This run uses the ASAP7 PDK with modified .lib files. The gates' delay, capacitance and power values were changed, so the results differ from those of the original ASAP7. The other PDK files (.lef, .gds, wire RC) are unchanged.

$ cat config.mk
export PLATFORM = asap7
export DESIGN_NAME = pattern_tx_flat
export DESIGN_NICKNAME = d
export VERILOG_FILES = /design/src/rtl/pattern_tx_pkg.sv /design/src/rtl/pattern_tx_if.sv /design/src/rtl/pattern_shreg.sv /design/src/rtl/pattern_tx.sv /design/src/flat_wrapper.sv
export SDC_FILE = /design/constraint.sdc
export NUM_CORES = 1
export LEC_CHECK = 0
export ABC_AREA = 1
export BUFFER_PORTS_ARGS = -buffer_cell BUFx4_ASAP7_75t_R
export CORE_ASPECT_RATIO = 0.75
export CORE_MARGIN = 1
export CORE_UTILIZATION = 30
export CORNER = TC
export CTS_BUF_LIST = BUFx2_ASAP7_75t_R BUFx4_ASAP7_75t_R BUFx8_ASAP7_75t_R
export CTS_CLUSTER_SIZE = 20
export DETAILED_ROUTE_END_ITERATION = 8
export SLEW_MARGIN = 30
export SYNTH_ARGS = -nofsm -noshare
export SYNTH_HDL_FRONTEND = slang
export SYNTH_SLANG_ARGS = --single-unit
export TC_NLDM_LIB_FILES = /design/modified/asap7sc7p5t_AO_RVT_TT_nldm_211120.lib /design/modified/asap7sc7p5t_INVBUF_RVT_TT_nldm_220122.lib /design/modified/asap7sc7p5t_OA_RVT_TT_nldm_211120.lib /design/modified/asap7sc7p5t_SIMPLE_RVT_TT_nldm_211120.lib /design/modified/asap7sc7p5t_SEQ_RVT_TT_nldm_220123.lib
$ cat constraint.sdc
# times in ps, capacitances in fF
create_clock -name clk -period 231 [get_ports clk]
set_input_delay 46.2 -clock clk [delete_from_list [all_inputs] [get_ports clk]]
set_output_delay 46.2 -clock clk [all_outputs]
set_load 5 [all_outputs]
$ cat src/rtl/pattern_tx_pkg.sv
// pattern_tx_pkg -- shared types and constants for the pattern transmitter.
//   state_t          : transmitter FSM states (idle, sending bits, inter-repetition gap, done pulse)
//   DEFAULT_PATTERN  : the 1011 pattern recognised by the team's sequence detector
package pattern_tx_pkg;

  typedef enum logic [1:0] {
    ST_IDLE,
    ST_SEND,
    ST_GAP,
    ST_DONE
  } state_t;

  localparam logic [3:0] DEFAULT_PATTERN = 4'b1011;

endpackage

$ cat src/rtl/pattern_tx_if.sv
// pattern_tx_if -- request/stream bundle between a requester and pattern_tx.
//   start, abort     : transfer request / synchronous cancel
//   pat_in, rep_in   : pattern (MSB first) and repetition count, sampled on acceptance
//   ready            : transmitter idle, start will be accepted
//   x_out, x_valid   : serial bit stream and its qualifier
//   done             : one-cycle end-of-transfer pulse
// master drives the request side, slave is the transmitter.
interface pattern_tx_if #(
  parameter int PAT_W = 4,
  parameter int REP_W = 4
);
  logic             start;
  logic             abort;
  logic [PAT_W-1:0] pat_in;
  logic [REP_W-1:0] rep_in;
  logic             ready;
  logic             x_out;
  logic             x_valid;
  logic             done;

  modport master (
    output start, abort, pat_in, rep_in,
    input  ready, x_out, x_valid, done
  );

  modport slave (
    input  start, abort, pat_in, rep_in,
    output ready, x_out, x_valid, done
  );
endinterface

$ cat src/rtl/pattern_shreg.sv
// pattern_shreg -- PAT_W-bit parallel-load shift register, MSB first, with bit counter.
//   clk, reset : clock, asynchronous active-low reset
//   load       : capture pat_in, restart the bit counter (has priority over shift)
//   shift      : advance to the next bit
//   pat_in     : pattern to load
//   msb        : bit currently presented
//   last_bit   : msb is bit 0 of the loaded pattern
// The register rotates rather than shifting in zeros, so after PAT_W shifts it
// holds the original pattern again; this lets the next repetition start with no
// reload cycle.
module pattern_shreg #(
  parameter int PAT_W = 4
) (
  input  logic             clk,
  input  logic             reset,
  input  logic             load,
  input  logic             shift,
  input  logic [PAT_W-1:0] pat_in,
  output logic             msb,
  output logic             last_bit
);
  localparam int CNT_W = $clog2(PAT_W);

  logic [PAT_W-1:0] data;
  logic [CNT_W-1:0] bit_cnt;

  // NOTE: state is updated with <= so every flop samples pre-edge values,
  // independent of the order in which always blocks are evaluated.
  // NOTE: data is a flop register, not a memory array, so it takes the async
  // reset like every other state bit.
  always_ff @(posedge clk or negedge reset) begin
    if (!reset) begin
      data    <= '0;
      bit_cnt <= '0;
    end else if (load) begin
      data    <= pat_in;
      bit_cnt <= '0;
    end else if (shift) begin
      data    <= {data[PAT_W-2:0], data[PAT_W-1]};
      bit_cnt <= last_bit ? '0 : bit_cnt + CNT_W'(1);
    end
  end

  assign msb      = data[PAT_W-1];
  assign last_bit = (bit_cnt == CNT_W'(PAT_W - 1));
endmodule

$ cat src/rtl/pattern_tx.sv
// pattern_tx -- serial pattern transmitter.
//   clk, reset : clock, asynchronous active-low reset
//   bus        : pattern_tx_if.slave (start/abort/pat_in/rep_in in, ready/x_out/x_valid/done out)
// On an accepted start the pattern is sent MSB first, max(rep_in,1) times, with
// GAP idle cycles between repetitions, followed by a one-cycle done pulse.
// All outputs are decoded from registered state, so reset clears them at once.
module pattern_tx
  import pattern_tx_pkg::*;
#(
  parameter int PAT_W = 4,
  parameter int REP_W = 4,
  parameter int GAP   = 0
) (
  input logic        clk,
  input logic        reset,
  pattern_tx_if.slave bus
);
  // Terminal count of the gap counter; unused when GAP is 0.
  localparam logic [3:0] GAP_LAST = (GAP > 0) ? 4'(GAP - 1) : 4'd0;

  state_t           state;
  state_t           next_state;
  logic             load;
  logic             shift;
  logic             msb;
  logic             last_bit;
  logic             more_reps;
  logic [REP_W-1:0] rep_left;
  logic [3:0]       gap_cnt;

  pattern_shreg #(.PAT_W(PAT_W)) u_shreg (
    .clk      (clk),
    .reset    (reset),
    .load     (load),
    .shift    (shift),
    .pat_in   (bus.pat_in),
    .msb      (msb),
    .last_bit (last_bit)
  );

  // rep_left counts the repetition in flight plus those still to come; it is
  // loaded with at least 1, so it never needs to count past rep_in.
  assign more_reps = (rep_left > REP_W'(1));

  always_ff @(posedge clk or negedge reset) begin
    if (!reset) state <= ST_IDLE;
    else        state <= next_state;
  end

  always_ff @(posedge clk or negedge reset) begin
    if (!reset) begin
      rep_left <= '0;
      gap_cnt  <= '0;
    end else begin
      if (load)
        rep_left <= (bus.rep_in == '0) ? REP_W'(1) : bus.rep_in;
      else if (state == ST_SEND && last_bit)
        rep_left <= rep_left - REP_W'(1);
      gap_cnt <= (state == ST_GAP) ? gap_cnt + 4'd1 : 4'd0;
    end
  end

  // NOTE: every signal assigned here gets a default first, so no path through
  // the case leaves one unassigned and no latch is inferred.
  always_comb begin
    next_state = state;
    load       = 1'b0;
    shift      = 1'b0;
    unique case (state)
      ST_IDLE: begin
        // abort beats a simultaneous start
        if (bus.start && !bus.abort) begin
          next_state = ST_SEND;
          load       = 1'b1;
        end
      end
      ST_SEND: begin
        shift = 1'b1;
        if (bus.abort)
          next_state = ST_IDLE;
        else if (last_bit) begin
          if (!more_reps)   next_state = ST_DONE;
          else if (GAP > 0) next_state = ST_GAP;
          else              next_state = ST_SEND;
        end
      end
      ST_GAP: begin
        if (bus.abort)                 next_state = ST_IDLE;
        else if (gap_cnt == GAP_LAST)  next_state = ST_SEND;
      end
      ST_DONE: next_state = ST_IDLE;  // abort deliberately ignored here
      default: next_state = ST_IDLE;
    endcase
  end

  assign bus.ready   = (state == ST_IDLE);
  assign bus.x_valid = (state == ST_SEND);
  assign bus.x_out   = (state == ST_SEND) && msb;
  assign bus.done    = (state == ST_DONE);
endmodule

$ cat src/flat_wrapper.sv
// flat-port wrapper written by rule: the top's interface ports become plain ports
module pattern_tx_flat import pattern_tx_pkg::*;
#(
  parameter int PAT_W = 4,
  parameter int REP_W = 4,
  parameter int GAP   = 0
)
  (clk, reset, bus_start, bus_abort, bus_pat_in, bus_rep_in, bus_ready, bus_x_out, bus_x_valid, bus_done);
  pattern_tx_if #(.PAT_W(PAT_W), .REP_W(REP_W)) bus_i ();
  input logic clk;
  input logic reset;
  input wire logic [$bits(bus_i.start)-1:0] bus_start;
  input wire logic [$bits(bus_i.abort)-1:0] bus_abort;
  input wire logic [$bits(bus_i.pat_in)-1:0] bus_pat_in;
  input wire logic [$bits(bus_i.rep_in)-1:0] bus_rep_in;
  output wire logic [$bits(bus_i.ready)-1:0] bus_ready;
  output wire logic [$bits(bus_i.x_out)-1:0] bus_x_out;
  output wire logic [$bits(bus_i.x_valid)-1:0] bus_x_valid;
  output wire logic [$bits(bus_i.done)-1:0] bus_done;
  assign bus_i.start = bus_start;
  assign bus_i.abort = bus_abort;
  assign bus_i.pat_in = bus_pat_in;
  assign bus_i.rep_in = bus_rep_in;
  assign bus_ready = bus_i.ready;
  assign bus_x_out = bus_i.x_out;
  assign bus_x_valid = bus_i.x_valid;
  assign bus_done = bus_i.done;
  pattern_tx #(.PAT_W(PAT_W), .REP_W(REP_W), .GAP(GAP)) u_core (.clk(clk), .reset(reset), .bus(bus_i));
endmodule
$ cat asap7_excerpts/config.mk
# Excerpt of asap7/config.mk
# A value set with ?= is a default, which the design's own settings replace.
export DONT_USE_CELLS          = *x1p*_ASAP7* *xp*_ASAP7*
export DONT_USE_CELLS          += SDF* ICG*
export MIN_ROUTING_LAYER       ?= M2
export MIN_CLK_ROUTING_LAYER   ?= M4
export MAX_ROUTING_LAYER       ?= M7
$ cat asap7_excerpts/tech.lef
# Excerpt of asap7/lef/asap7_tech_1x_201209.lef
LAYER M1
  TYPE ROUTING ;
  DIRECTION VERTICAL ;
  PITCH 0.036 ;
  WIDTH 0.018 ;
END M1
LAYER M2
  TYPE ROUTING ;
  DIRECTION HORIZONTAL ;
  WIDTH 0.018 ;
  PITCH 0.045 0.036 ;
END M2
LAYER M3
  TYPE ROUTING ;
  DIRECTION VERTICAL ;
  PITCH 0.036 ;
  WIDTH 0.018 ;
END M3
LAYER M4
  TYPE ROUTING ;
  DIRECTION HORIZONTAL ;
  PITCH 0.048 ;
  WIDTH 0.024 ;
END M4
LAYER M5
  TYPE ROUTING ;
  DIRECTION VERTICAL ;
  PITCH 0.048 ;
  WIDTH 0.024 ;
END M5
LAYER M6
  TYPE ROUTING ;
  DIRECTION HORIZONTAL ;
  PITCH 0.064 ;
  WIDTH 0.032 ;
END M6
LAYER M7
  TYPE ROUTING ;
  DIRECTION VERTICAL ;
  PITCH 0.064 ;
  WIDTH 0.032 ;
  TYPE ROUTING ;
  DIRECTION VERTICAL ;
END M7
# Excerpt of asap7/lef/asap7sc7p5t_28_R_1x_220121a.lef
SITE asap7sc7p5t
  CLASS CORE ;
  SIZE 0.054 BY 0.270 ;
END asap7sc7p5t
$ cat asap7_excerpts/setRC.tcl
# Excerpt of asap7/setRC.tcl
# kohm/um and fF/um, for estimates until the routed wires are extracted.
set_layer_rc -layer M2 -resistance 4.62311E-02 -capacitance 1.84542E-01
set_layer_rc -layer M3 -resistance 3.63251E-02 -capacitance 1.53955E-01
set_layer_rc -layer M4 -resistance 2.03083E-02 -capacitance 1.89434E-01
set_layer_rc -layer M5 -resistance 1.93005E-02 -capacitance 1.71593E-01
set_layer_rc -layer M6 -resistance 1.18619E-02 -capacitance 1.76146E-01
set_layer_rc -layer M7 -resistance 1.25311E-02 -capacitance 1.47030E-01
set_wire_rc -signal -resistance 3.23151E-02 -capacitance 1.73323E-01
set_wire_rc -clock -resistance 5.13971E-02 -capacitance 1.44549E-01
$ cat asap7_excerpts/modified/cells.lib
/* modified .lib: these are not the original PDK's values */
/* Excerpt of the modified library that the flow read. It holds, for a selection of cell families,
   the type with the most instances after synthesis of the first run. Some cells of the worst setup
   path after layout of the first run are included. Delay tables are given for some arcs of that
   path, cut to the rows and columns near its slews and loads. The other tables are samples, cut to
   their first index points. Units and nominal conditions, the same in each file, are given once.
   Other cells, attributes and tables are omitted. */
/* /design/modified/asap7sc7p5t_AO_RVT_TT_nldm_211120.lib (modified) */
library (asap7sc7p5t_AO_RVT_TT_nldm_211120) {
  delay_model : table_lookup;
  capacitive_load_unit (1,ff);
  leakage_power_unit : "1pW";
  time_unit : "1ps";
  voltage_unit : "1V";
  input_threshold_pct_fall : 50;
  input_threshold_pct_rise : 50;
  nom_voltage : 0.7;
  output_threshold_pct_fall : 50;
  output_threshold_pct_rise : 50;
  slew_lower_threshold_pct_fall : 10;
  slew_lower_threshold_pct_rise : 10;
  slew_upper_threshold_pct_fall : 90;
  slew_upper_threshold_pct_rise : 90;
  lu_table_template (delay_template_7x7_x1) {
    variable_1 : input_net_transition;
    variable_2 : total_output_net_capacitance;
  }
  power_lut_template (power_template_7x7_x1) {
    variable_1 : input_transition_time;
    variable_2 : total_output_net_capacitance;
  }
  cell (AOI21x1_ASAP7_75t_R) {
    area : 0.11664;
    leakage_power () {
      value : 77.445;
    }
    pin (Y) {
      direction : output;
      function : "(!A1 * !B) + (!A2 * !B)";
      max_capacitance : 23.04;
      timing () {
        related_pin : "A1";
        timing_sense : negative_unate;
        timing_type : combinational;
        cell_rise (delay_template_7x7_x1) {
          index_1 ("5, 10");
          index_2 ("0.36, 0.72");
          values ( \
            "8.63519, 10.2501", \
            "9.95327, 11.5528" \
          );
        }
      }
      internal_power () {
        related_pin : "B";
        when : "(!A1 * !A2)";
        rise_power (power_template_7x7_x1) {
          index_1 ("5, 10");
          index_2 ("0.36, 0.72, 1.44");
          values ( \
            "0.34751, 0.352917, 0.359515", \
            "0.339639, 0.346365, 0.352449" \
          );
        }
      }
    }
    pin (A1) {
      direction : input;
      capacitance : 0.956767;
    }
    pin (A2) {
      direction : input;
      capacitance : 0.828429;
    }
    pin (B) {
      direction : input;
      capacitance : 0.975558;
    }
  }
}
/* /design/modified/asap7sc7p5t_INVBUF_RVT_TT_nldm_220122.lib (modified) */
library (asap7sc7p5t_INVBUF_RVT_TT_nldm_211120) {
  lu_table_template (delay_template_7x7_x1) {
    variable_1 : input_net_transition;
    variable_2 : total_output_net_capacitance;
  }
  cell (BUFx12f_ASAP7_75t_R) {
    area : 0.26244;
    leakage_power () {
      value : 450.2;
    }
    pin (Y) {
      direction : output;
      function : "A";
      max_capacitance : 368.64;
    }
    pin (A) {
      direction : input;
      capacitance : 1.75716;
    }
  }
  cell (BUFx6f_ASAP7_75t_R) {
    area : 0.1458;
    pin (Y) {
      direction : output;
      function : "A";
      max_capacitance : 184.32;
      timing () {
        related_pin : "A";
        timing_sense : positive_unate;
        timing_type : combinational;
        cell_fall (delay_template_7x7_x1) {
          index_1 ("20, 40, 80");
          index_2 ("2.88, 5.76");
          values ( \
            "33.804, 37.3315", \
            "43.3652, 47.0677", \
            "56.5698, 60.6001" \
          );
        }
      }
    }
    pin (A) {
      direction : input;
      capacitance : 0.902153;
    }
  }
  cell (INVx1_ASAP7_75t_R) {
    area : 0.04374;
    leakage_power () {
      value : 21.4867;
    }
    pin (Y) {
      direction : output;
      function : "!A";
      max_capacitance : 46.08;
    }
    pin (A) {
      direction : input;
      capacitance : 0.557935;
    }
  }
  cell (INVx8_ASAP7_75t_R) {
    area : 0.1458;
    pin (Y) {
      direction : output;
      function : "!A";
      max_capacitance : 368.64;
      timing () {
        related_pin : "A";
        timing_sense : negative_unate;
        timing_type : combinational;
        cell_rise (delay_template_7x7_x1) {
          index_1 ("10, 20");
          index_2 ("5.76, 11.52");
          values ( \
            "11.2508, 15.1238", \
            "14.8031, 19.8108" \
          );
        }
      }
    }
    pin (A) {
      direction : input;
      capacitance : 4.14951;
    }
  }
}
/* /design/modified/asap7sc7p5t_OA_RVT_TT_nldm_211120.lib (modified) */
library (asap7sc7p5t_OA_RVT_TT_nldm_211120) {
  lu_table_template (delay_template_7x7_x1) {
    variable_1 : input_net_transition;
    variable_2 : total_output_net_capacitance;
  }
  cell (OA21x2_ASAP7_75t_R) {
    area : 0.10206;
    leakage_power () {
      value : 104.915;
    }
    pin (Y) {
      direction : output;
      function : "(A1 * B) + (A2 * B)";
      max_capacitance : 92.16;
      timing () {
        related_pin : "A1";
        timing_sense : positive_unate;
        timing_type : combinational;
        cell_rise (delay_template_7x7_x1) {
          index_1 ("5, 10");
          index_2 ("1.44, 2.88, 5.76");
          values ( \
            "34.9179, 41.0231, 51.6195", \
            "37.4357, 43.5367, 54.12" \
          );
        }
      }
    }
    pin (A1) {
      direction : input;
      capacitance : 0.515856;
    }
    pin (A2) {
      direction : input;
      capacitance : 0.543949;
    }
    pin (B) {
      direction : input;
      capacitance : 0.532568;
    }
  }
}
/* /design/modified/asap7sc7p5t_SIMPLE_RVT_TT_nldm_211120.lib (modified) */
library (asap7sc7p5t_SIMPLE_RVT_TT_nldm_211120) {
  lu_table_template (delay_template_7x7_x1) {
    variable_1 : input_net_transition;
    variable_2 : total_output_net_capacitance;
  }
  power_lut_template (power_template_7x7_x1) {
    variable_1 : input_transition_time;
    variable_2 : total_output_net_capacitance;
  }
  cell (AND2x2_ASAP7_75t_R) {
    area : 0.08748;
    leakage_power () {
      value : 64.408;
    }
    pin (Y) {
      direction : output;
      function : "(A * B)";
      max_capacitance : 92.16;
      timing () {
        related_pin : "A";
        timing_sense : positive_unate;
        timing_type : combinational;
        cell_rise (delay_template_7x7_x1) {
          index_1 ("5, 10");
          index_2 ("1.44, 2.88, 5.76");
          values ( \
            "20.7989, 24.6342, 31.2977", \
            "22.0954, 25.9191, 32.6082" \
          );
        }
      }
    }
    pin (A) {
      direction : input;
      capacitance : 0.478493;
    }
    pin (B) {
      direction : input;
      capacitance : 0.521059;
    }
  }
  cell (NAND2x1_ASAP7_75t_R) {
    area : 0.08748;
    leakage_power () {
      value : 40.1436;
    }
    pin (Y) {
      direction : output;
      function : "(!A) + (!B)";
      max_capacitance : 46.08;
      timing () {
        related_pin : "A";
        timing_sense : negative_unate;
        timing_type : combinational;
        cell_rise (delay_template_7x7_x1) {
          index_1 ("5, 10");
          index_2 ("0.72, 1.44");
          values ( \
            "14.2166, 18.2776", \
            "16.5667, 20.761" \
          );
        }
      }
      internal_power () {
        related_pin : "B";
        rise_power (power_template_7x7_x1) {
          index_1 ("5, 10, 20");
          index_2 ("0.72, 1.44");
          values ( \
            "0.158994, 0.165319", \
            "0.152739, 0.157694", \
            "0.146551, 0.150322" \
          );
        }
      }
    }
    pin (A) {
      direction : input;
      capacitance : 0.891165;
    }
    pin (B) {
      direction : input;
      capacitance : 0.891298;
    }
  }
  cell (NOR2x1_ASAP7_75t_R) {
    area : 0.08748;
    leakage_power () {
      value : 32.0045;
    }
    pin (Y) {
      direction : output;
      function : "(!A * !B)";
      max_capacitance : 46.08;
    }
    pin (A) {
      direction : input;
      capacitance : 0.791074;
    }
    pin (B) {
      direction : input;
      capacitance : 0.803572;
    }
  }
  cell (NOR2x2_ASAP7_75t_R) {
    area : 0.1458;
    pin (Y) {
      direction : output;
      function : "(!A * !B)";
      max_capacitance : 92.16;
      timing () {
        related_pin : "B";
        timing_sense : negative_unate;
        timing_type : combinational;
        cell_fall (delay_template_7x7_x1) {
          index_1 ("10, 20");
          index_2 ("1.44, 2.88");
          values ( \
            "14.3115, 18.1422", \
            "18.4139, 23.3142" \
          );
        }
      }
    }
    pin (A) {
      direction : input;
      capacitance : 1.52532;
    }
    pin (B) {
      direction : input;
      capacitance : 1.62016;
    }
  }
  cell (OR2x2_ASAP7_75t_R) {
    area : 0.08748;
    leakage_power () {
      value : 88.6097;
    }
    pin (Y) {
      direction : output;
      function : "(A) + (B)";
      max_capacitance : 92.16;
      timing () {
        related_pin : "A";
        timing_sense : positive_unate;
        timing_type : combinational;
        cell_rise (delay_template_7x7_x1) {
          index_1 ("5, 10, 20");
          index_2 ("1.44, 2.88, 5.76");
          values ( \
            "25.6054, 30.2744, 38.6266", \
            "28.0469, 32.7379, 41.094", \
            "32.7071, 37.3376, 45.6902" \
          );
        }
      }
    }
    pin (A) {
      direction : input;
      capacitance : 0.50165;
    }
    pin (B) {
      direction : input;
      capacitance : 0.515556;
    }
  }
  cell (TIEHIx1_ASAP7_75t_R) {
    area : 0.04374;
    leakage_power () {
      value : 0.36827;
    }
    pin (H) {
      direction : output;
      function : "1";
    }
  }
  cell (XOR2x2_ASAP7_75t_R) {
    area : 0.16038;
    leakage_power () {
      value : 134.005;
    }
    pin (Y) {
      direction : output;
      function : "(A * !B) + (!A * B)";
      max_capacitance : 92.16;
      timing () {
        related_pin : "A";
        timing_sense : positive_unate;
        timing_type : combinational;
        when : "!B";
        cell_rise (delay_template_7x7_x1) {
          index_1 ("5, 10, 20");
          index_2 ("1.44, 2.88, 5.76");
          values ( \
            "21.7255, 25.41, 31.7247", \
            "22.8632, 26.5452, 32.8598", \
            "24.9727, 28.6376, 34.9302" \
          );
        }
      }
    }
    pin (A) {
      direction : input;
      capacitance : 0.635378;
    }
    pin (B) {
      direction : input;
      capacitance : 0.670701;
    }
  }
}
/* /design/modified/asap7sc7p5t_SEQ_RVT_TT_nldm_220123.lib (modified) */
library (asap7sc7p5t_SEQ_RVT_TT_nldm_220123) {
  lu_table_template (delay_template_7x7) {
    variable_1 : input_net_transition;
    variable_2 : total_output_net_capacitance;
  }
  power_lut_template (passive_power_template_7x1) {
    variable_1 : input_transition_time;
  }
  cell (DFFASRHQNx1_ASAP7_75t_R) {
    area : 0.37908;
    leakage_power () {
      value : 222.187;
    }
    pin (QN) {
      direction : output;
      function : "IQN";
      max_capacitance : 46.08;
      timing () {
        related_pin : "CLK";
        timing_sense : non_unate;
        timing_type : rising_edge;
        cell_fall (delay_template_7x7) {
          index_1 ("10, 20, 40, 80");
          index_2 ("1.44, 2.88, 5.76");
          values ( \
            "68.8366, 79.2872, 94.7307", \
            "72.6994, 83.1521, 98.5984", \
            "79.2142, 89.67, 105.121", \
            "88.6651, 99.1239, 114.579" \
          );
        }
      }
    }
    pin (CLK) {
      direction : input;
      capacitance : 0.324029;
      internal_power () {
        when : "(!D * !RESETN * !SETN * !QN)";
        rise_power (passive_power_template_7x1) {
          index_1 ("5, 10");
          values ( \
            "0.226962, 0.224492" \
          );
        }
      }
    }
    pin (D) {
      direction : input;
      capacitance : 0.393175;
    }
    pin (RESETN) {
      direction : input;
      capacitance : 0.517853;
    }
    pin (SETN) {
      direction : input;
      capacitance : 0.755615;
    }
    ff (IQN,IQNN) {
      clear : "!SETN";
      clocked_on : "CLK";
      next_state : "!D";
      preset : "!RESETN";
    }
  }
}
Results with the modified .lib:
# Use of the excerpt's cells after synthesis of the first run
[synth_cells_by_type]
columns = ["cell", "count", "total_area_um2"]
rows = [
  ["DFFASRHQNx1", 16, 6.065],
  ["INVx1", 14, 0.612],
  ["AOI21x1", 11, 1.283],
  ["NAND2x1", 9, 0.787],
  ["AND2x2", 8, 0.700],
  ["NOR2x1", 7, 0.612],
  ["XOR2x2", 4, 0.642],
  ["BUFx12f", 2, 0.525],
  ["NOR2x2", 2, 0.292],
  ["BUFx6f", 1, 0.146],
  ["INVx8", 1, 0.146],
  ["OA21x2", 1, 0.102],
  ["OR2x2", 1, 0.087],
  ["TIEHIx1", 1, 0.044],
  ["types not in the excerpt (12)", 31, 3.616],
  ["all cells", 109, 15.659],
]

# Worst setup path after layout of the first run, arc by arc
# Extracted parasitics: loads include the wires, and delays are computed at the effective capacitance, not at the whole load.
[layout_launch]
path_type = "reg-to-output"
launch_clk_at_ps = 67.4
[layout_arcs]
columns = ["cell", "pins", "edge_in_out", "input_wire_delay_ps", "input_slew_ps", "output_load_fF", "arc_delay_ps"]
rows = [
  ["DFFASRHQNx1", "CLK -> QN", "rise -> fall", 0.0, 39.7, 3.83, 94.6],
  ["BUFx6f", "A -> Y", "fall -> fall", 0.2, 52.4, 4.36, 49.3],
  ["INVx8", "A -> Y", "fall -> rise", 0.3, 18.1, 2.75, 11.6],
  ["NOR2x2", "B -> Y", "rise -> fall", 0.1, 11.4, 2.16, 16.8],
  ["BUFx6f", "A -> Y", "fall -> fall", 0.2, 21.8, 5.15, 37.3],
]
[layout_path_end]
arrival_time_ps = 278.1
required_ps = 184.8
setup_slack_ps = -93.3

Results with the modified .lib:
==> flow_summary.yaml, run 1 <==
run_status:
  status: "finished with violations"
  violations: "setup timing"
global_routing:
  grt_pass1_vias: 1068
  m3_usage_pct: 8.390
  m2_usage_pct: 11.25
  grt_max_degree: 17
  grt-busiest-layer: "M2"
  overflow: 0
  grt_pass1_wl_um: 500
  grt_util_m4_pct: 2.103
  grt_usage_pct: 4.612
sta:
  skew_ps: 3.716
  finalHoldViolCount: 0
  rsz0062_at_grt: "yes"
  worstMarginPinSlew_ps: 63.33
  slew_viol_final: 0
  period_share_pct: 140.4
  setup_viol: 20
  fin_crit_ps: 324.3
  fmaxAchievable_mhz: 3083
  final.setup.tns_ps: -1225
  slew_headroom_pct: 80.21
  worst_slack_ps: -93.32
logic_synthesis:
  syn_avg_cell_area_um2: 0.1437
  synth_seq_area_share_pct: 38.73
  synth_seq_cells: 16
  ys_warn_count: 1
  synth_cell_types: 26
  postSynthCellCount: 109
  synth_area_um2: 15.66
  synth_top_area_share_pct: 38.73
  synth.area.top_cells: "DFFASRHQNx1 (39%), AOI21x1 (8.2%), NAND2x1 (5.0%), AND2x2 (4.5%), AND3x1 (4.5%)"
  synth_top_cell_by_area: "DFFASRHQNx1"
floorplan:
  core_area_um2: 49.40
  start_util_pct: 31.70
  fp.dieW_um: 10.34
  rows: 22
  io_pins: 16
  die_area_um2: 85.39
  chipHeight_um: 8.257
worst_setup_path:
  rr_worst_depth: 7
  crit_fanout: 4
  end_kind: "primary output"
  cp_data_required_time_ps: 185
  start_kind: "flop"
  path_class: "flop to primary output"
  cp.arrival_ps: 278
clocking:
  cts_tree: "done"
  clock_latency_ps: 68
  cts_buffer_depth: 2
  htreeDepth: 1
  cts_buffers: 3
  clk_pin_slew_ps: 40
  cts-root-buf: "BUFx2"
  clkSinkCount: 16
pwr:
  power_density_nw_per_um2: 19970
  peakVddDrop_mv: 5.834
  p_leak_nw: 11.49
  finalPower_uw: 463.6
routing:
  via_per_inst: 5.349
  wirelength_um: 295
  drc: 0
  ant_nets: 0
  wl_per_cell_um: 1.411
  drt_iter0_markers: 20
  num_vias: 1118
  drtPass1Iterations: 2
placed_design:
  place_ws_ps: -65.73
  post-dp-hpwl_um: 219.5
  place_area_um2: 20.35
  routabilityCongestion: 0.5143
  io_buffers: 15
final_layout:
  diodes: 0
  area_delta_synth_final_pct: 48.23
  nFillCells: 235
  fin_area_um2: 23.21
  layout-drive-gt1-share_pct: 45.45
  nets: 178
job:
  maxCapViolCount: 0
worst_hold_path:
  hold_path.class: "input port to async pin"
## state kept, by name (all words and copies together) (netlist names)
signal and cells:
u_core.gap_cnt 4, u_core.rep_left 4, u_core.state 2, u_core.u_shreg.bit_cnt 2
u_core.u_shreg.data 4
## path summary, 6_finish.rpt
kind / from / end / slack, ps
setup / recovery: u_core.state[1] / bus_x_valid / -93
hold / removal: reset / u_core.rep_left[1] / 10
setup reg to reg: u_core.state[1] / u_core.rep_left[2] / -69
hold reg to reg: u_core.gap_cnt[0] / u_core.gap_cnt[0] / 77
max in group asynchronous: reset / u_core.state[1] / 201
min in group clk: bus_pat_in[1] / u_core.u_shreg.data[1] / 11
## report_power, final
group	switching, mW	internal, mW	leakage (nW)
combinational	0.117	0.182	9.22
sequential	0.0223	0.0906	2.02
clock	0.0218	0.0304	0.244
## synthesized netlist by cell type
master / instances
BUFx12f: 2
NAND2x1: 9
AND2x2: 8
NAND2x2: 2
AOI22x1: 4
NOR2x1: 7
AND3x1: 8
AOI21x1: 11
NOR2x2: 2
NAND3x1: 1
XOR2x2: 4
AO22x1: 1
OA21x2: 1
OR2x2: 1
NOR3x1: 1
INVx1: 14
AO21x1: 4
DFFASRHQNx1: 16
INVx2: 4
AOI211x1: 3
OR3x1: 1
AO31x2: 1
XNOR2x2: 1
BUFx6f: 1
TIEHIx1: 1
INVx8: 1
## repair_timing
action,CTS,global route
setup endpoints to repair,19,20
gates resized for setup,15,2
pin swaps,13,7
setup buffers,8,4
hold buffers,1,0
gates cloned,0,0
hold endpoints to repair,16,0
## worst max-delay path: stages (launching register included)
cell         delay [ps]
DFFASRHQNx1          95
BUFx6f               49
INVx8                12
NOR2x2               17
BUFx6f               37
## cells in the final DEF (no fill, tap or decap), types with 5 or more instances in the layout
master,instances
AND2x2,7
AND3x1,7
AOI21x1,11
BUFx4,11
BUFx6f,26
DFFASRHQNx1,16
INVx1,14
NAND2x1,8
NOR2x1,5
TIEHIx1,16
## routing by layer
| layer | routed length [um] | part of all wire [%] | vias to the layer above |
|---|---|---|---|
| M7 | 0 | 0 | - |
| M6 | 0 | 0 | 0 |
| M5 | 3 | 1.0 | 0 |
| M4 | 22 | 7.5 | 6 |
| M3 | 134 | 45 | 50 |
| M2 | 134 | 45 | 618 |
| M1 | - | - | 444 |
## layout make-up
class                           count  area, um^2  share of cell area [%]
Multi-Input combinational cell     70       8.267                   35.62
Inverter                           19      0.9914                   4.271
Sequential cell                    16       6.065                   26.13
Timing Repair Buffer               40       5.511                   23.74
Tie cell                           16      0.6998                   3.015
Clock buffer                        4      0.3937                   1.696
Tap cell                           44       1.283                   5.528
## per-stage QoR
stage               utilization, %  hold WS (ps)  std cells
floorplan                        -         21.86        124
finish                       46.99         9.984        209
CTS                          45.96         9.181        206
detailed placement           41.20         64.97        193
global placement             41.20         64.66        193
global route                 46.99         6.823        209
## cell families (layout without fill, tap and decap cells)
logic type      Yosys count  after routing  share of synthesized area, %
compound gates           25             25                         20.48
buf+inv                  22             63                         10.61
simple gates             40             40                         24.77
xor+xnor                  5              5                         5.121
flops                    16             16                         38.73
other cells               1             16                        0.2793
(Power assumes the default switching activity.)
==> run 2, diff against run 1 <==
--- a/config.mk
+++ b/config.mk
@@ -5,7 +5,6 @@
 export SDC_FILE = /design/constraint.sdc
 export NUM_CORES = 1
 export LEC_CHECK = 0
-export ABC_AREA = 1
 export BUFFER_PORTS_ARGS = -buffer_cell BUFx4_ASAP7_75t_R
 export CORE_ASPECT_RATIO = 0.75
 export CORE_MARGIN = 1
@@ -14,8 +13,9 @@
 export CTS_BUF_LIST = BUFx2_ASAP7_75t_R BUFx4_ASAP7_75t_R BUFx8_ASAP7_75t_R
 export CTS_CLUSTER_SIZE = 20
 export DETAILED_ROUTE_END_ITERATION = 8
-export SLEW_MARGIN = 30
+export SLEW_MARGIN = 20
 export SYNTH_ARGS = -nofsm -noshare
 export SYNTH_HDL_FRONTEND = slang
 export SYNTH_SLANG_ARGS = --single-unit
 export TC_NLDM_LIB_FILES = /design/modified/asap7sc7p5t_AO_RVT_TT_nldm_211120.lib /design/modified/asap7sc7p5t_INVBUF_RVT_TT_nldm_220122.lib /design/modified/asap7sc7p5t_OA_RVT_TT_nldm_211120.lib /design/modified/asap7sc7p5t_SIMPLE_RVT_TT_nldm_211120.lib /design/modified/asap7sc7p5t_SEQ_RVT_TT_nldm_220123.lib
+export TNS_END_PERCENT = 1
Results with the modified .lib:
==> run 2 against run 1 <==
Effect of this change:
- largest cell class unchanged
- sequential power is 32% lower
- register-to-register slack got worse by 46 ps
- cell area is 19% lower
- the flow still finishes with violations (setup timing)
- largest power group is now sequential cells
==> flow_summary.yaml, run 2 <==
run_status:
  status: "finished with violations"
  violations: "setup timing"
worst_setup_path:
  cpLargestDelayFamily: "buffers and inverters"
  path_buf_inv: 3
  end_kind: "primary output"
  crit_fanout: 4
  path_class: "flop to primary output"
  cp_cell_sequence: "BUFx6f > BUFx6f > NOR2x2 > BUFx6f"
  start_kind: "flop"
  critPathMostFrequentCell: "BUFx6f"
  slowest_stage: "DFFASRHQNx1"
  cp_data_required_time_ps: 185
  cp.arrival_ps: 301
  slowest_delay_ps: 102
sta:
  slew_viol_final: 0
  fmaxAchievable_mhz: 2882
  hold_ws_ps: 9.985
  slew_headroom_pct: 77.67
  rsz0062_at_grt: "yes"
  final.setup.tns_ps: -1203
  worstMarginPinSlew_ps: 71.46
  period_share_pct: 150.2
  skew_ps: 3.616
  finalHoldViolCount: 0
  fin_crit_ps: 347.0
  worst_slack_ps: -116.0
  setup_viol: 20
logic_synthesis:
  synth-xor-area-share_pct: 5.998
  synth_top_area_share_pct: 45.37
  synthAdderAreaFrac_pct: 0
  ys_warn_count: 1
  synth-compound-area-share_pct: 13.85
  synth_seq_cells: 16
  synth_comb_area_leader: "simple AND/OR/NAND/NOR gates"
  synth_top_cell_by_area: "DFFASRHQNx1"
  synth_commonest_cells: "DFFASRHQNx1 (16), AND3x1 (12), INVx1 (12)"
  syn_avg_cell_area_um2: 0.1422
  synth.area.top_cells: "DFFASRHQNx1 (45%), AND3x1 (7.9%), AO21x1 (5.2%), AND2x2 (4.6%), INVx1 (3.9%)"
  synth_seq_area_share_pct: 45.37
  synthArstFlopShare_pct: 100.0
  synth_area_um2: 13.37
  synth_most_common_cell: "DFFASRHQNx1"
  postSynthCellCount: 94
  synthSimpleGateAreaFrac_pct: 23.77
  synth_cell_types: 27
  synth_ff_type: "DFFASRHQNx1"
floorplan:
  fp.dieW_um: 9.708
  rows: 21
  core_area_um2: 43.48
  die_area_um2: 75.54
  start_util_pct: 30.75
  chipHeight_um: 7.781
  io_pins: 16
routing:
  drc: 0
  m2_length_um: 124
  drt_iter0_markers: 34
  dr_wl_m4_um: 16
  m3WireLength_um: 103
  wl_per_cell_um: 1.419
  wirelength_um: 254
  num_vias: 975
  ant_nets: 0
  drtPass1Iterations: 3
  via_per_inst: 5.447
clocking:
  clock_latency_ps: 66
  cts_buffers: 3
  clk_pin_slew_ps: 38
  cts_tree: "done"
  htreeDepth: 1
  clkSinkCount: 16
  cts-root-buf: "BUFx2"
  cts_buffer_depth: 2
final_layout:
  final_cell_mix: "BUFx6f (16), DFFASRHQNx1 (16), TIEHIx1 (16)"
  nets: 150
  fin_area_um2: 18.88
  reg.largest.list: "u_core.gap_cnt (4), u_core.rep_left (4), u_core.u_shreg.data (4)"
  multi_input_area_um2: 6.124
  area_delta_synth_final_pct: 41.22
  nFillCells: 211
  diodes: 0
  seqCellArea_um2: 6.065
  layout-drive-gt1-share_pct: 42.34
pwr:
  p_sw_share_pct: 28.68
  peakVddDrop_mv: 4.058
  clockPowerShare_pct: 25.4
  seq_power_share_pct: 38.4
  internal_power_uw: 143.2
  finalPower_uw: 200.8
  p_leak_nw: 8.898
  power_density_nw_per_um2: 10640
  p_switching_uw: 57.59
  p_comb_share_pct: 36.1
placed_design:
  place_area_um2: 17.54
  routabilityCongestion: 0.5223
  io_buffers: 15
  post-dp-hpwl_um: 200
global_routing:
  overflow: 0
  grt_pass1_vias: 948
  grt_max_degree: 17
  grt_pass1_wl_um: 418
  grt_usage_pct: 4.325
job:
  maxCapViolCount: 0
worst_hold_path:
  hold_path.class: "input port to async pin"
[run 2: cell count changes after synthesis, moves of 3 or more]
cell	previous run	this run
AOI21x1	11	1
AO32x1	0	3
NAND2x1	9	2
AO21x1	4	8
AOI22x1	4	0
AOI211x1	3	0
AND3x1	8	12
INVx2	4	1
[run 2: metal layers]
metal  up-vias  share of wire (%)  global-route usage [%]
M6           0                  0                       0
M1         384                  -                       -
M7           -                  0                       0
M3          42                 41                   7.291
M5           0                3.9                  0.9965
M4           9                6.3                   1.630
M2         540                 49                   11.26
[run 2: power by group through the flow]
stage / clock, mW / combinational, mW / sequential [mW]
2_1_floorplan: 0 / 0.0510 / 0.0776
3_3_place_gp: 0 / 0.0665 / 0.0793
3_5_place_dp: 0 / 0.0668 / 0.0794
6_report: 0.0510 / 0.0726 / 0.0772
5_1_grt: 0.0545 / 0.0759 / 0.0781
4_1_cts: 0.0523 / 0.0711 / 0.0773
[run 2: final cells by class]
class	instances	area share, %
Multi-Input combinational cell	58	32.43
Sequential cell	16	32.12
Timing Repair Buffer	29	19.23
Tap cell	42	6.486
Inverter	14	3.938
Tie cell	16	3.707
Clock buffer	4	2.085
[run 2: path summary, 6_finish.rpt]
kind / from / endpoint / slack (ps) / cells past startpoint
worst max register to register: u_core.state[0] / u_core.rep_left[2] / -116 / 5
max in group asynchronous: reset / u_core.rep_left[1] / 200 / 2
worst max-delay path: u_core.state[0] / bus_done / -116 / 4
worst min-delay path: reset / u_core.u_shreg.data[2] / 10 / 2
min in group clk: bus_pat_in[1] / u_core.u_shreg.data[1] / 17 / 2
worst min register to register: u_core.u_shreg.data[2] / u_core.u_shreg.data[2] / 80 / 2
[run 2: cell families after synthesis]
kind of cell | after synthesis
AOI/OAI and AO/OA | 18
xor gates and xnor gates | 5
buffers and inverters | 19
DFF | 16
other | 1
and+or+nand+nor | 35
[run 2: stage by stage]
step                utilization (%)  std cells  worst slack [ps]
detailed placement            40.34        171            -88.91
CTS                           42.96        178            -122.6
floorplan                         -        109            -114.1
global route                  43.43        179            -124.9
finish                        43.43        179            -116.0
global placement              40.34        171            -83.64
[run 2: timing repair]
item                       in CTS  in global routing
setup buffers                   2                  1
hold endpoints to repair       16                  0
cloned                          0                  0
gates resized for setup        11                  1
pin swaps                       6                  4
hold buffers                    1                  0
setup endpoints to repair      16                 18
